**src/rtl/alu_pkg.sv**
```systemverilog
// Shared definitions for the ALU command initiator: op codes, FSM states, div-by-zero result.
// Latency: n/a (declarations only).
// Backpressure: n/a.
package alu_pkg;

    localparam logic [1:0] OP_ADD = 2'b00;
    localparam logic [1:0] OP_SUB = 2'b01;
    localparam logic [1:0] OP_MUL = 2'b10;
    localparam logic [1:0] OP_DIV = 2'b11;

    // Divide-by-zero result is all ones at whatever width the datapath uses.
    localparam logic DIV0_FILL = 1'b1;
    localparam logic DIV0_OVF  = 1'b1;

    typedef enum logic [1:0] {
        ST_IDLE = 2'd0,
        ST_WAIT = 2'd1,
        ST_RESP = 2'd2
    } state_t;

endpackage

```
**src/rtl/lat_counter.sv**
```systemverilog
// Loadable down-counter with zero flag, times the ALU settle window.
// Latency: load/decrement visible one cycle after the edge that applies them.
// Backpressure: none; decrements are ignored once the count is zero.
module lat_counter #(
    parameter int W = 1
) (
    input  logic         clk,
    input  logic         rst_n,
    input  logic         load,
    input  logic [W-1:0] load_val,
    input  logic         dec,
    output logic         zero
);

    logic [W-1:0] cnt_q;
    logic [W-1:0] cnt_d;

    // Load has priority; decrement saturates at zero.
    always_comb begin
        cnt_d = cnt_q;
        if (load) begin
            cnt_d = load_val;
        end else if (dec && (cnt_q != '0)) begin
            cnt_d = cnt_q - W'(1);
        end
    end

    // Count register.
    always_ff @(posedge clk or negedge rst_n) begin
        if (!rst_n) begin
            cnt_q <= '0;
        end else begin
            cnt_q <= cnt_d;
        end
    end

    assign zero = (cnt_q == '0);

endmodule

```
**src/rtl/alu_cmd_initiator.sv**
```systemverilog
// Sequences commands into an external combinational ALU, captures result/overflow, keeps an accumulator.
// Latency: response valid ALU_LAT cycles after command acceptance (divide by zero: 1 cycle).
// Backpressure: one command in flight; cmd_ready low until the response is consumed, response held indefinitely.
module alu_cmd_initiator
    import alu_pkg::*;
#(
    parameter int WIDTH   = 16,
    parameter int ALU_LAT = 1
) (
    input  logic             clk,
    input  logic             rst_n,
    input  logic             cmd_valid,
    output logic             cmd_ready,
    input  logic [1:0]       cmd_op,
    input  logic [WIDTH-1:0] cmd_a,
    input  logic [WIDTH-1:0] cmd_b,
    input  logic             cmd_acc,
    input  logic             acc_clr,
    output logic [WIDTH-1:0] alu_ina,
    output logic [WIDTH-1:0] alu_inb,
    output logic [1:0]       alu_sel,
    input  logic [WIDTH-1:0] alu_out,
    input  logic             alu_ovf,
    output logic             rsp_valid,
    input  logic             rsp_ready,
    output logic [WIDTH-1:0] rsp_data,
    output logic             rsp_ovf,
    output logic [WIDTH-1:0] acc_value,
    output logic             ovf_sticky,
    output logic             busy
);

    localparam int             CW     = $clog2(ALU_LAT) + 1;
    localparam logic [CW-1:0]  LAT_M1 = CW'(ALU_LAT - 1);

    state_t           state_q,     state_d;
    logic [WIDTH-1:0] alu_ina_q,   alu_ina_d;
    logic [WIDTH-1:0] alu_inb_q,   alu_inb_d;
    logic [1:0]       alu_sel_q,   alu_sel_d;
    logic [WIDTH-1:0] rsp_data_q,  rsp_data_d;
    logic             rsp_ovf_q,   rsp_ovf_d;
    logic             rsp_valid_q, rsp_valid_d;
    logic [WIDTH-1:0] acc_q,       acc_d;
    logic             sticky_q,    sticky_d;
    logic             busy_q,      busy_d;

    logic cnt_load;
    logic cnt_dec;
    logic cnt_zero;
    logic div_zero;

    lat_counter #(
        .W (CW)
    ) u_lat_counter (
        .clk      (clk),
        .rst_n    (rst_n),
        .load     (cnt_load),
        .load_val (LAT_M1),
        .dec      (cnt_dec),
        .zero     (cnt_zero)
    );

    assign div_zero = (cmd_op == OP_DIV) && (cmd_b == '0);

    // Next-state and datapath updates for the IDLE -> WAIT -> RESP command sequence.
    always_comb begin
        state_d     = state_q;
        alu_ina_d   = alu_ina_q;
        alu_inb_d   = alu_inb_q;
        alu_sel_d   = alu_sel_q;
        rsp_data_d  = rsp_data_q;
        rsp_ovf_d   = rsp_ovf_q;
        rsp_valid_d = rsp_valid_q;
        acc_d       = acc_q;
        sticky_d    = sticky_q;
        cnt_load    = 1'b0;
        cnt_dec     = 1'b0;

        case (state_q)
            ST_IDLE: begin
                rsp_valid_d = 1'b0;
                if (cmd_valid) begin
                    // Operand A reads the accumulator as registered, before any same-cycle clear.
                    alu_ina_d = cmd_acc ? acc_q : cmd_a;
                    alu_inb_d = cmd_b;
                    alu_sel_d = cmd_op;
                    cnt_load  = 1'b1;
                    if (div_zero) begin
                        // Result fixed here; rsp_valid follows from RESP on the next edge,
                        // so a divide by zero looks like a single-cycle operation.
                        rsp_data_d = {WIDTH{DIV0_FILL}};
                        rsp_ovf_d  = DIV0_OVF;
                        acc_d      = {WIDTH{DIV0_FILL}};
                        sticky_d   = 1'b1;
                        state_d    = ST_RESP;
                    end else begin
                        state_d = ST_WAIT;
                    end
                end
            end
            ST_WAIT: begin
                if (cnt_zero) begin
                    rsp_data_d  = alu_out;
                    rsp_ovf_d   = alu_ovf;
                    rsp_valid_d = 1'b1;
                    acc_d       = alu_out;
                    sticky_d    = sticky_q | alu_ovf;
                    state_d     = ST_RESP;
                end else begin
                    cnt_dec = 1'b1;
                end
            end
            ST_RESP: begin
                if (rsp_valid_q && rsp_ready) begin
                    rsp_valid_d = 1'b0;
                    state_d     = ST_IDLE;
                end else begin
                    rsp_valid_d = 1'b1;
                end
            end
            default: begin
                rsp_valid_d = 1'b0;
                state_d     = ST_IDLE;
            end
        endcase

        // Clear beats any capture for the accumulator and sticky flag; rsp_* are unaffected.
        if (acc_clr) begin
            acc_d    = '0;
            sticky_d = 1'b0;
        end

        busy_d = (state_d != ST_IDLE);
    end

    // State, ALU input and response registers.
    always_ff @(posedge clk or negedge rst_n) begin
        if (!rst_n) begin
            state_q     <= ST_IDLE;
            alu_ina_q   <= '0;
            alu_inb_q   <= '0;
            alu_sel_q   <= '0;
            rsp_data_q  <= '0;
            rsp_ovf_q   <= 1'b0;
            rsp_valid_q <= 1'b0;
            acc_q       <= '0;
            sticky_q    <= 1'b0;
            busy_q      <= 1'b0;
        end else begin
            state_q     <= state_d;
            alu_ina_q   <= alu_ina_d;
            alu_inb_q   <= alu_inb_d;
            alu_sel_q   <= alu_sel_d;
            rsp_data_q  <= rsp_data_d;
            rsp_ovf_q   <= rsp_ovf_d;
            rsp_valid_q <= rsp_valid_d;
            acc_q       <= acc_d;
            sticky_q    <= sticky_d;
            busy_q      <= busy_d;
        end
    end

    assign cmd_ready  = (state_q == ST_IDLE);
    assign alu_ina    = alu_ina_q;
    assign alu_inb    = alu_inb_q;
    assign alu_sel    = alu_sel_q;
    assign rsp_valid  = rsp_valid_q;
    assign rsp_data   = rsp_data_q;
    assign rsp_ovf    = rsp_ovf_q;
    assign acc_value  = acc_q;
    assign ovf_sticky = sticky_q;
    assign busy       = busy_q;

endmodule
```
**config.mk**
```make
export PLATFORM = asap7
export DESIGN_NAME = alu_cmd_initiator
export DESIGN_NICKNAME = d
export VERILOG_FILES = /design/src/rtl/alu_pkg.sv /design/src/rtl/lat_counter.sv /design/src/rtl/alu_cmd_initiator.sv
export SDC_FILE = /design/constraint.sdc
export NUM_CORES = 1
export LEC_CHECK = 0
export ABC_AREA = 1
export BUFFER_PORTS_ARGS = -buffer_cell BUFx4_ASAP7_75t_R
export CORE_ASPECT_RATIO = 0.5
export CORE_MARGIN = 1.2
export CORE_UTILIZATION = 57
export CORNER = TC
export DETAILED_ROUTE_END_ITERATION = 16
export PLACE_DENSITY_LB_ADDON = 0.15
export SLEW_MARGIN = 30
export SYNTH_ARGS = -nofsm -noshare
export SYNTH_HDL_FRONTEND = slang
export SYNTH_HIERARCHICAL = 1
export SYNTH_MINIMUM_KEEP_SIZE = 0
export SYNTH_SLANG_ARGS = --single-unit
export TNS_END_PERCENT = 1
```
**constraint.sdc**
```tcl
# times in ps, capacitances in fF
create_clock -name clk -period 470 [get_ports clk]
set_input_delay 70.5 -clock clk [delete_from_list [all_inputs] [get_ports clk]]
set_output_delay 70.5 -clock clk [all_outputs]
set_load 0.5 [all_outputs]
```
==> key figures, run 1 <==
Run status
  – Status: finished, final reports clean

Logic synthesis
  – Unique masters post-synth: 27
  – Post-Synthesis Cells: between 300 and 400
  – Top_reg_cell synth: DFFASRHQNx1
  – Area contributors post-synth: DFFASRHQNx1 (50%), OAI21x1 (7.4%), INVx1 (6.2%)
  – Sequential cell area fraction in the yosys report: 50.0%
  – Synth area leader: DFFASRHQNx1
  – Async S/R FF share, synth: 100%
  – Synth Register Bits: 73
  – Synth top area share: between 40% and 50%
  – Synth cell count leaders: INVx1 (79), DFFASRHQNx1 (73), AO21x1 (35), OAI21x1 (35), NOR2x1 (26)
  – Avg Inst Size Synth: between 0.1 and 0.15 µm²
  – Most common cell in the netlist: INVx1
  – Synth warn: 33
  – Synthesized area: between 50 and 60 µm²

Clock network
  – PostCTS Resize Cnt: 0
  – Max Root-Sink Buffers: 2
  – Worst-skew pair later-pin latency: 62 ps
  – Clock transition at path regs: 22 ps
  – Clock sink count: 73
  – Setup Buffers After CTS: 0
  – CTS tree: built
  – Hold buffer count at cts: 0
  – CTS buffer count: 9
  – Clock Root Buffer: BUFx4
  – H-tree depth: 3

STA
  – TNS Setup: 0 ps
  – Worst rel slew slack: between 40% and 50%
  – Slew @ Worst Pin: around 160 ps
  – Fin crit share: roughly 79%
  – Fin crit period: 373 ps
  – Fmax: 2.68 GHz
  – Final setup vio count: 0
  – Final Max Slew Viols: 0
  – Hold Violations, Final: 0
  – Unrepaired setup endpoints after global routing: no
  – Clock Skew: roughly 3.8 ps

Global route
  – Total grt overflow: 0
  – GRT Overall Usage: a little under a tenth
  – Largest net degree at the start of global routing: 74
  – Vias in the first global route: 3725
  – First-pass GRT wire length: roughly 1900 µm

Critical path
  – Crit path top cell by count: BUFx3
  – Max incr delay on CP: 77 ps
  – Worst path arrival time: about 430 ps
  – RR Startpoint: state_q[0]
  – CP Cell Sequence: BUFx3 -> INVx1 -> AND3x1 -> BUFx3 -> INVx2 -> NAND2x2 -> OAI21x1
  – Max FO, Critical Path: 20
  – Startpoint Class: flip-flop
  – Worst r2r path cells: 7
  – Crit Path Class: flip-flop to flip-flop
  – CP endpoint kind: flip-flop
  – WP data required: around 520 ps
  – Crit Reg-Reg Endpoint: rsp_data[12]
  – CP startpoint: state_q[0]
  – Slowest CP cell: NAND2x2
  – Flop2flop setup slack: between 90 and 100 ps

Detailed routing
  – Vias/cell: approximately 6.6
  – Initial drt markers: between 100 and 150
  – Drt pass-1 iters: 6
  – Total wire length: 1180 µm
  – Routed WL per cell: roughly 1.9 µm
  – DRC: 0
  – Vias: 4147
  – Final ANT Viol Nets: 0

Power
  – Cell-internal power: about 600 µW
  – Clock power frac: between 10% and 20%
  – Combinational Power Share: between 50% and 60%
  – Pwr dens: between 10000 and 15000 mW/mm²
  – Sw frac: a little over a third
  – P_leak: 0.0525 µW
  – Switching power: roughly 330 µW
  – Flop pwr share: a little under two fifths
  – Total power draw: between 900 and 1000 µW
  – Peak supply drop: 3300 µV

Finish
  – Share of cells above drive strength 1: between 30% and 40%
  – Ant. Diodes: 0
  – Layout area overhead: 32.1%
  – Post-route cell area: about 73 µm²
  – Fillers: around 480
  – Multi-input logic area: roughly 22 µm²
  – Storage cell area: between 20 and 30 µm²
  – Final net count: ~630
  – Post-Route Utilization: around four fifths

Place
  – Detail Placement HPWL: 901 µm
  – DP Area: approximately 70 µm²
  – Port bufs: 127
  – Final Wtd Congestion: 0.555

Floorplanning
  – Die X: between 15 and 20 µm
  – Ports: 128
  – Die area: between 150 and 200 µm²
  – Die H: between 9 and 10 µm
  – Starting density of the core: between 50 and 60%
  – Row count: 25
  – Core area: 93.7 µm²

Job
  – Max Cap Viol: 0

Hold path
  – Hold WC Path Type: primary input to async pin
## final cells by class
class                      count  area share (%)
clock buffer                  14            2.03
multi-input combinational    203            30.0
sequential                    73            37.8
timing repair buffer         131            18.7
tie                           74            4.42
inverter                      83            5.04
tap                           50            1.99
## worst max-delay path by stage
stage	end	slack (ps)
finish	rsp_data[12]	97
detailed placement	rsp_data[1]	109
floorplan	rsp_data[10]	210
global route	rsp_data[12]	88
CTS	rsp_data[3]	104
global placement	rsp_data[4]	115
## registers in the layout (all words and copies together) (netlist names)
signal and cells:
u_lat_counter/cnt_q 1, alu_inb 16, rsp_valid 1, busy 1, alu_ina 16, rsp_ovf 1, state_q 2, ovf_sticky 1
alu_sel 2, rsp_data 16, acc_value 16
## power groups by stage
stage          registers [µW]  logic (µW)  clock network (µW)
6_report                  353         470                 113
5_1_grt                   358         495                 120
4_1_cts                   352         471                 114
3_5_place_dp              356         470                   0
3_3_place_gp              356         465                   0
2_1_floorplan             349         295                   0
## cells by family (layout without fill, tap and decap cells)
| logic type | count (synthesis) | after routing | synth area share (%) |
|---|---|---|---|
| AND/OR/NAND/NOR | 98 | 98 | 19.4 |
| buffers and inverters | 105 | 228 | 10.1 |
| AO/OA/AOI/OAI | 105 | 105 | 20.3 |
| flip-flops | 73 | 73 | 50.0 |
| other | 3 | 74 | 0.237 |
## per-layer routing
layer | part of all wire, % | vias to the layer above | wire, µm | GRT usage (%)
M5 | 6.1 | 0 | 72 | 4.21
M2 | 38 | 2189 | 450 | 23.7
M6 | 0 | 0 | 0 | 0
M7 | 0 | - | 0 | 0
M3 | 41 | 371 | 479 | 15.1
M4 | 15 | 76 | 173 | 4.60
M1 | - | 1511 | - | -
## worst max-delay path, delay by kind of cell, from the launching register on
kind,cells,cell delay (ps)
buf+inv,4,163
simple gates,2,104
flops,1,64
compound gates,1,20
## metrics by stage
stage | worst slack (ps) | hold WS [ps] | cells
after floorplan | 210 | 49.3 | 455
after global placement | 115 | 56.6 | 613
after detailed placement | 109 | 56.6 | 613
after CTS | 104 | 34.1 | 627
after global routing | 88.3 | 16.0 | 628
final | 97.4 | 18.7 | 628
## placed cells by master (no fill, tap or decap), drive strengths merged, types with 17 or more instances in the layout
master / instances
BUF: 145
INV: 83
DFFASRHQN: 73
TIEHI: 73
OAI21: 35
AO21: 35
NOR2: 30
NAND2: 25
AOI21: 18
NAND3: 18
OA211: 17
OR3: 17
(Power assumes the default switching activity.)
==> inputs of run 2 (changes only) <==
- ABC_AREA: 1 -> 0
- CORE_UTILIZATION: 57 -> 52
- clock period: 470 -> 365 ps (I/O delays scaled with it)
==> run 2 against run 1 <==
  * Via count decreased by 11%
  * Utilization is 4.8 points lower
  * Critical path depth down 2
  * Largest power group unchanged
==> key figures, run 2 <==
STA
  – Slew @ Worst Pin: about 210 ps
  – Final Max Slew Viols: 0
  – TNS Setup: 0 ps
  – Fmax: around 3.7 GHz
  – Fin crit period: roughly 270 ps
  – Final Hold Slack: about 13 ps
  – Hold Violations, Final: 0
  – Worst rel slew slack: between 30 and 40%
  – Clock Skew: slightly below 4 ps
  – Fin crit share: about three quarters
  – Unrepaired setup endpoints after global routing: no
  – Final setup vio count: 0

Global route
  – Total grt overflow: 0
  – GRT Overall Usage: just under 9%
  – Vias in the first global route: 3371
  – First-pass GRT wire length: approximately 1700 µm
  – Largest net degree at the start of global routing: 74

Logic synthesis
  – Unique masters post-synth: 24
  – Xor and xnor area share after synthesis: 0%
  – Sequential cell area fraction in the yosys report: 54.4%
  – Top_reg_cell synth: DFFASRHQNx1
  – Most common cell in the netlist: INVx1
  – Synth warn: 33
  – Avg Inst Size Synth: approximately 0.15 µm²
  – Largest family of logic cells by synthesized area: compound AO/OA/AOI/OAI gates
  – Synth cell count leaders: INVx1 (77), DFFASRHQNx1 (73), AO21x1 (36)
  – Adder-cell share of the synthesized area: 0%
  – Synth area leader: DFFASRHQNx1
  – Area contributors post-synth: DFFASRHQNx1 (54%), INVx1 (6.6%), AO21x1 (6.2%)
  – Synthesized area: around 51 µm²
  – Simple-gate share of the synthesized area: ~15%
  – Synth Register Bits: 73
  – Post-Synthesis Cells: ~350
  – Synth top area share: 54.4%
  – Async S/R FF share, synth: 100%
  – Compound-Gate Fraction of Synth Area: about a fifth

Clock network
  – PostCTS Resize Cnt: 0
  – H-tree depth: 3
  – CTS tree: built
  – Setup Buffers After CTS: 0
  – Worst-skew pair later-pin latency: ~65 ps
  – Clock sink count: 73
  – Clock Root Buffer: BUFx4
  – Hold buffer count at cts: 0
  – CTS buffer count: 9
  – Max Root-Sink Buffers: 2
  – Clock transition at path regs: 24 ps

Critical path
  – Worst path arrival time: roughly 330 ps
  – Worst r2r path cells: 5
  – CP endpoint kind: flip-flop
  – WP data required: approximately 420 ps
  – Flop2flop setup slack: about 90 ps
  – CP Cell Sequence: NAND3x1 -> INVx1 -> BUFx3 -> AND2x2 -> AO21x1
  – Crit Reg-Reg Endpoint: alu_inb[8]
  – RR Startpoint: state_q[0]
  – Startpoint Class: flip-flop
  – CP startpoint: state_q[0]
  – Max incr delay on CP: between 80 and 90 ps
  – Crit Path Class: flip-flop to flip-flop
  – Max FO, Critical Path: 19
  – Slowest CP cell: DFFASRHQNx1

Detailed routing
  – Total wire length: around 1100 µm
  – Drt pass-1 iters: 3
  – Vias: between 3k and 4k
  – Routed WL per cell: around 1.8 µm
  – Final ANT Viol Nets: 0
  – Initial drt markers: ~120
  – DRC: 0
  – Vias/cell: ~6.2

Power
  – Total power draw: 1140 µW
  – Peak supply drop: 4160 µV
  – P_leak: approximately 0.050 µW
  – Pwr dens: between 15000 and 20000 mW/mm²

Place
  – Detail Placement HPWL: 827 µm
  – Port bufs: about 130
  – Final Wtd Congestion: 0.558
  – Post-placement cell count: 583
  – DP Area: 67.2 µm²

Floorplanning
  – Core area: 94.0 µm²
  – Ports: between 100 and 150
  – Die H: roughly 9.4 µm
  – Row count: 25
  – Starting density of the core: 54.0%
  – Die area: approximately 150 µm²
  – Die X: between 15 and 20 µm

Finish
  – Most common cell after layout, fill and taps aside: BUFx4
  – Most frequent cells in the layout: BUFx4 (136), INVx1 (77), DFFASRHQNx1 (73), TIEHIx1 (73), AO21x1 (36)
  – Fillers: 539
  – Post-route cell area: 68.9 µm²
  – Post-Layout Cell Count: between 500 and 600
  – Share of cells above drive strength 1: roughly 38%
  – Layout area overhead: 35.6%
  – Final net count: between 600 and 700
  – Ant. Diodes: 0

Run status
  – Status: finished, final reports clean

Job
  – Max Cap Viol: 0

Hold path
  – Hold WC Path Type: primary input to async pin
-- run 2: cell count changes after synthesis, moves of 14 or more --
cell      before  now
NAND3x1       16    1
OAI21x1       35    0
AND2x2         2   21
AOI211x1       0   16
OR2x2          1   16
OA21x2         0   16
OA211x2       17    3
-- run 2: kinds of logic after synthesis --
kind of cell | after synthesis
AO/OA/AOI/OAI | 89
buffers and inverters | 94
flip-flops | 73
other | 3
AND/OR/NAND/NOR | 87
-- run 2: report_power, final --
group          switching [µW]  internal (µW)  leakage (µW)
Sequential               68.4            385        0.0126
Combinational             215            307        0.0348
Clock                    89.3           71.8       0.00216
Total                     373            763        0.0495
-- run 2: area by class of cell --
type | instances | area (µm²) | share of cell area [%]
multi-input combinational | 176 | 17.9 | 26.0
clock inverter | 5 | 0.452 | 0.656
clock buffer | 11 | 1.30 | 1.88
sequential | 73 | 27.7 | 40.2
inverter | 77 | 3.37 | 4.89
tie | 74 | 3.24 | 4.70
timing repair buffer | 133 | 13.5 | 19.7
tap | 50 | 1.46 | 2.12
-- run 2: per-stage QoR --
stage,setup WS (ps),utilization [%]
final,92.6,73.3
after global routing,81.4,73.3
after CTS,96.3,73.3
after detailed placement,74.5,71.4
after global placement,75.0,71.4
after floorplan,108,-
-- run 2: metal layers --
layer	routed length [µm]	GRT usage (%)	vias up
M1	-	-	1393
M2	429	20.9	1941
M3	478	15.6	277
M4	122	4.16	79
M5	63	3.45	0
M6	0	0	0
M7	0	0	-
-- run 2: how the worst max path moves through the flow --
| stage | to | slack, ps | depth (start not counted) |
|---|---|---|---|
| after floorplan | acc_value[0] | 108 | 7 |
| after global placement | rsp_data[9] | 75 | 6 |
| after detailed placement | rsp_data[10] | 74 | 6 |
| after CTS | alu_ina[10] | 96 | 5 |
| after global routing | alu_inb[8] | 81 | 5 |
| final | alu_inb[8] | 93 | 5 |
-- run 2: critical path: cells and delay by family (launching register included) --
family | cells | cell delay (ps)
buffers and inverters | 2 | 90
DFF | 1 | 80
and+or+nand+nor | 2 | 66
AOI/OAI and AO/OA | 1 | 23
==> inputs of run 3 (changes only) <==
- ABC_AREA: 0 -> 1
- CORE_UTILIZATION: 52 -> 48
- clock period: 365 -> 250 ps (I/O delays scaled with it)
==> run 3 against run 2 <==
  * Design area rose by 11%
  * Global-route usage about the same
  * Flip-flop and latch count did not move
  * Final cell count increased by 11%
  * Total power is 60% higher
==> key figures, run 3 (synthesis results as in run 1) <==
Run status
  – Status: finished, final reports clean

Finish
  – Ant. Diodes: 0
  – Most frequent cells in the layout: BUFx4 (136), INVx1 (78), DFFASRHQNx1 (73), TIEHIx1 (73)
  – Final net count: 664
  – Post-Layout Cell Count: about 660
  – Most common cell after layout, fill and taps aside: BUFx4
  – Share of cells above drive strength 1: between 30% and 40%
  – Layout area overhead: 38.4%

Critical path
  – WP data required: just under 300 ps
  – Crit Path Class: flip-flop to flip-flop
  – Worst r2r path cells: 7
  – Flop2flop setup slack: just under 5 ps
  – Worst path arrival time: roughly 290 ps
  – CP startpoint: state_q[0]
  – Max FO, Critical Path: 6
  – CP endpoint kind: flip-flop
  – Startpoint Class: flip-flop
  – RR Startpoint: state_q[0]
  – Crit Reg-Reg Endpoint: acc_value[11]

Power
  – Clock power frac: 12.1%
  – Flop pwr share: 36.3%
  – Pwr dens: around 24000 mW/mm²
  – Switching power: ~640 µW
  – Peak supply drop: 6860 µV
  – Sw frac: between 30% and 40%
  – P_leak: ~0.058 µW
  – Combinational Power Share: about half
  – Total power draw: between 1500 and 2000 µW
  – Cell-internal power: 1180 µW

STA
  – Fin crit share: just under 100%
  – Hold Violations, Final: 0
  – Unrepaired setup endpoints after global routing: yes
  – Final Max Slew Viols: 0
  – Final setup vio count: 0
  – Fmax: ~4 GHz
  – Fin crit period: ~250 ps
  – Clock Skew: 4.68 ps
  – Slew @ Worst Pin: 74.3 ps
  – Final Hold Slack: just under 4 ps
  – TNS Setup: 0 ps
  – Worst rel slew slack: between 70% and 80%

Floorplanning
  – Die area: about 180 µm²
  – Row count: 27
  – Starting density of the core: roughly half
  – Die H: 10.0 µm
  – Core area: between 100 and 150 µm²
  – Die X: about 18 µm
  – Ports: ~130

Global route
  – Largest net degree at the start of global routing: 74
  – GRT Overall Usage: 8.90%
  – Total grt overflow: 0
  – First-pass GRT wire length: slightly below 2000 µm
  – Vias in the first global route: 3808

Detailed routing
  – Final ANT Viol Nets: 0
  – M3 wire len: roughly 560 µm
  – Routed WL per cell: 1.92 µm
  – M4 WL post-DR: approximately 140 µm
  – Vias: 4175
  – DRC: 0
  – DR top layer: M5
  – Vias/cell: 6.30
  – Initial drt markers: 93
  – Drt pass-1 iters: 4
  – Wl on M2: approximately 500 µm
  – Total wire length: approximately 1300 µm

Clock network
  – H-tree depth: 3
  – Worst-skew pair later-pin latency: between 60 and 70 ps
  – Clock sink count: 73
  – Clock Root Buffer: BUFx4
  – Clock transition at path regs: approximately 21 ps
  – CTS tree: built
  – Max Root-Sink Buffers: 2
  – CTS buffer count: 9

Hold path
  – Hold WC Path Type: primary input to flip-flop
  – Hold path start: cmd_b[14]
  – Hold depth: 2
  – Worst Hold End: alu_inb[14]

Job
  – Max Cap Viol: 0

Place
  – Detail Placement HPWL: 934 µm
  – Port bufs: around 130
  – Post-placement cell count: about 630
  – Final Wtd Congestion: a little under 0.6
-- run 3: cell count changes in the layout (fill, tap and decap cells not counted), moves of 15 or more --
cell / change
OAI21x1: +35
AOI211x1: -16
AND2x2: -19
BUFx2: +16
OA21x2: -16
OR2x2: -15
NAND3x1: +15
-- run 3: metrics by stage --
step	util, %	area, µm²	setup slack [ps]
2_1_floorplan	-	58.6	-0.365
3_3_place_gp	65.9	72.7	12.1
3_5_place_dp	65.9	72.7	10.3
4_1_cts	67.5	74.4	0.557
5_1_grt	69.5	76.6	-1.70
6_report	69.5	76.6	4.82
-- run 3: cell type report --
cell class,instances,area (µm²)
fillers,559,33.6
flip-flops and latches,73,27.7
multi-input cells,203,22.0
repair buffers,163,16.9
inverters,83,3.70
tie cells,74,3.24
well taps,54,1.57
clock buffers,13,1.52
-- run 3: routing by layer --
metal | vias to the layer above | global-route usage [%]
M1 | 1574 | -
M7 | - | 0
M3 | 263 | 15.3
M6 | 0 | 0
M4 | 75 | 3.71
M2 | 2263 | 21.7
M5 | 0 | 3.30
-- run 3: critical path, cell delays in order, from the launching register on --
cell and delay [ps]:
DFFASRHQNx1 69, BUFx3 27, AND3x2 21, BUFx3 23, NAND3x2 20, BUFx3 35, NAND3x1 13, AOI21x1 13
-- run 3: timing repair --
action	CTS	global route
setup endpoints to repair	1	34
pin swaps	0	1
gates resized for setup	3	3
endpoints found under the hold margin	0	24
setup buffers	2	2
hold buffers	0	15
-- run 3: power by group through the flow --
stage                     clock network (µW)  registers [µW]  logic, µW
after global routing                     234             671        994
after detailed placement                   0             670        910
final                                    220             661        939
after floorplan                            0             655        557
after global placement                     0             669        905
after CTS                                222             661        925
-- run 3: worst max path at each step --
stage | end | slack (ps) | cells after the start
global route | acc_value[11] | -2 | 7
CTS | rsp_data[12] | 0.6 | 6
floorplan | rsp_data[10] | -0.4 | 6
global placement | acc_value[6] | 12 | 9
finish | acc_value[11] | 5 | 7
detailed placement | acc_value[5] | 10 | 9
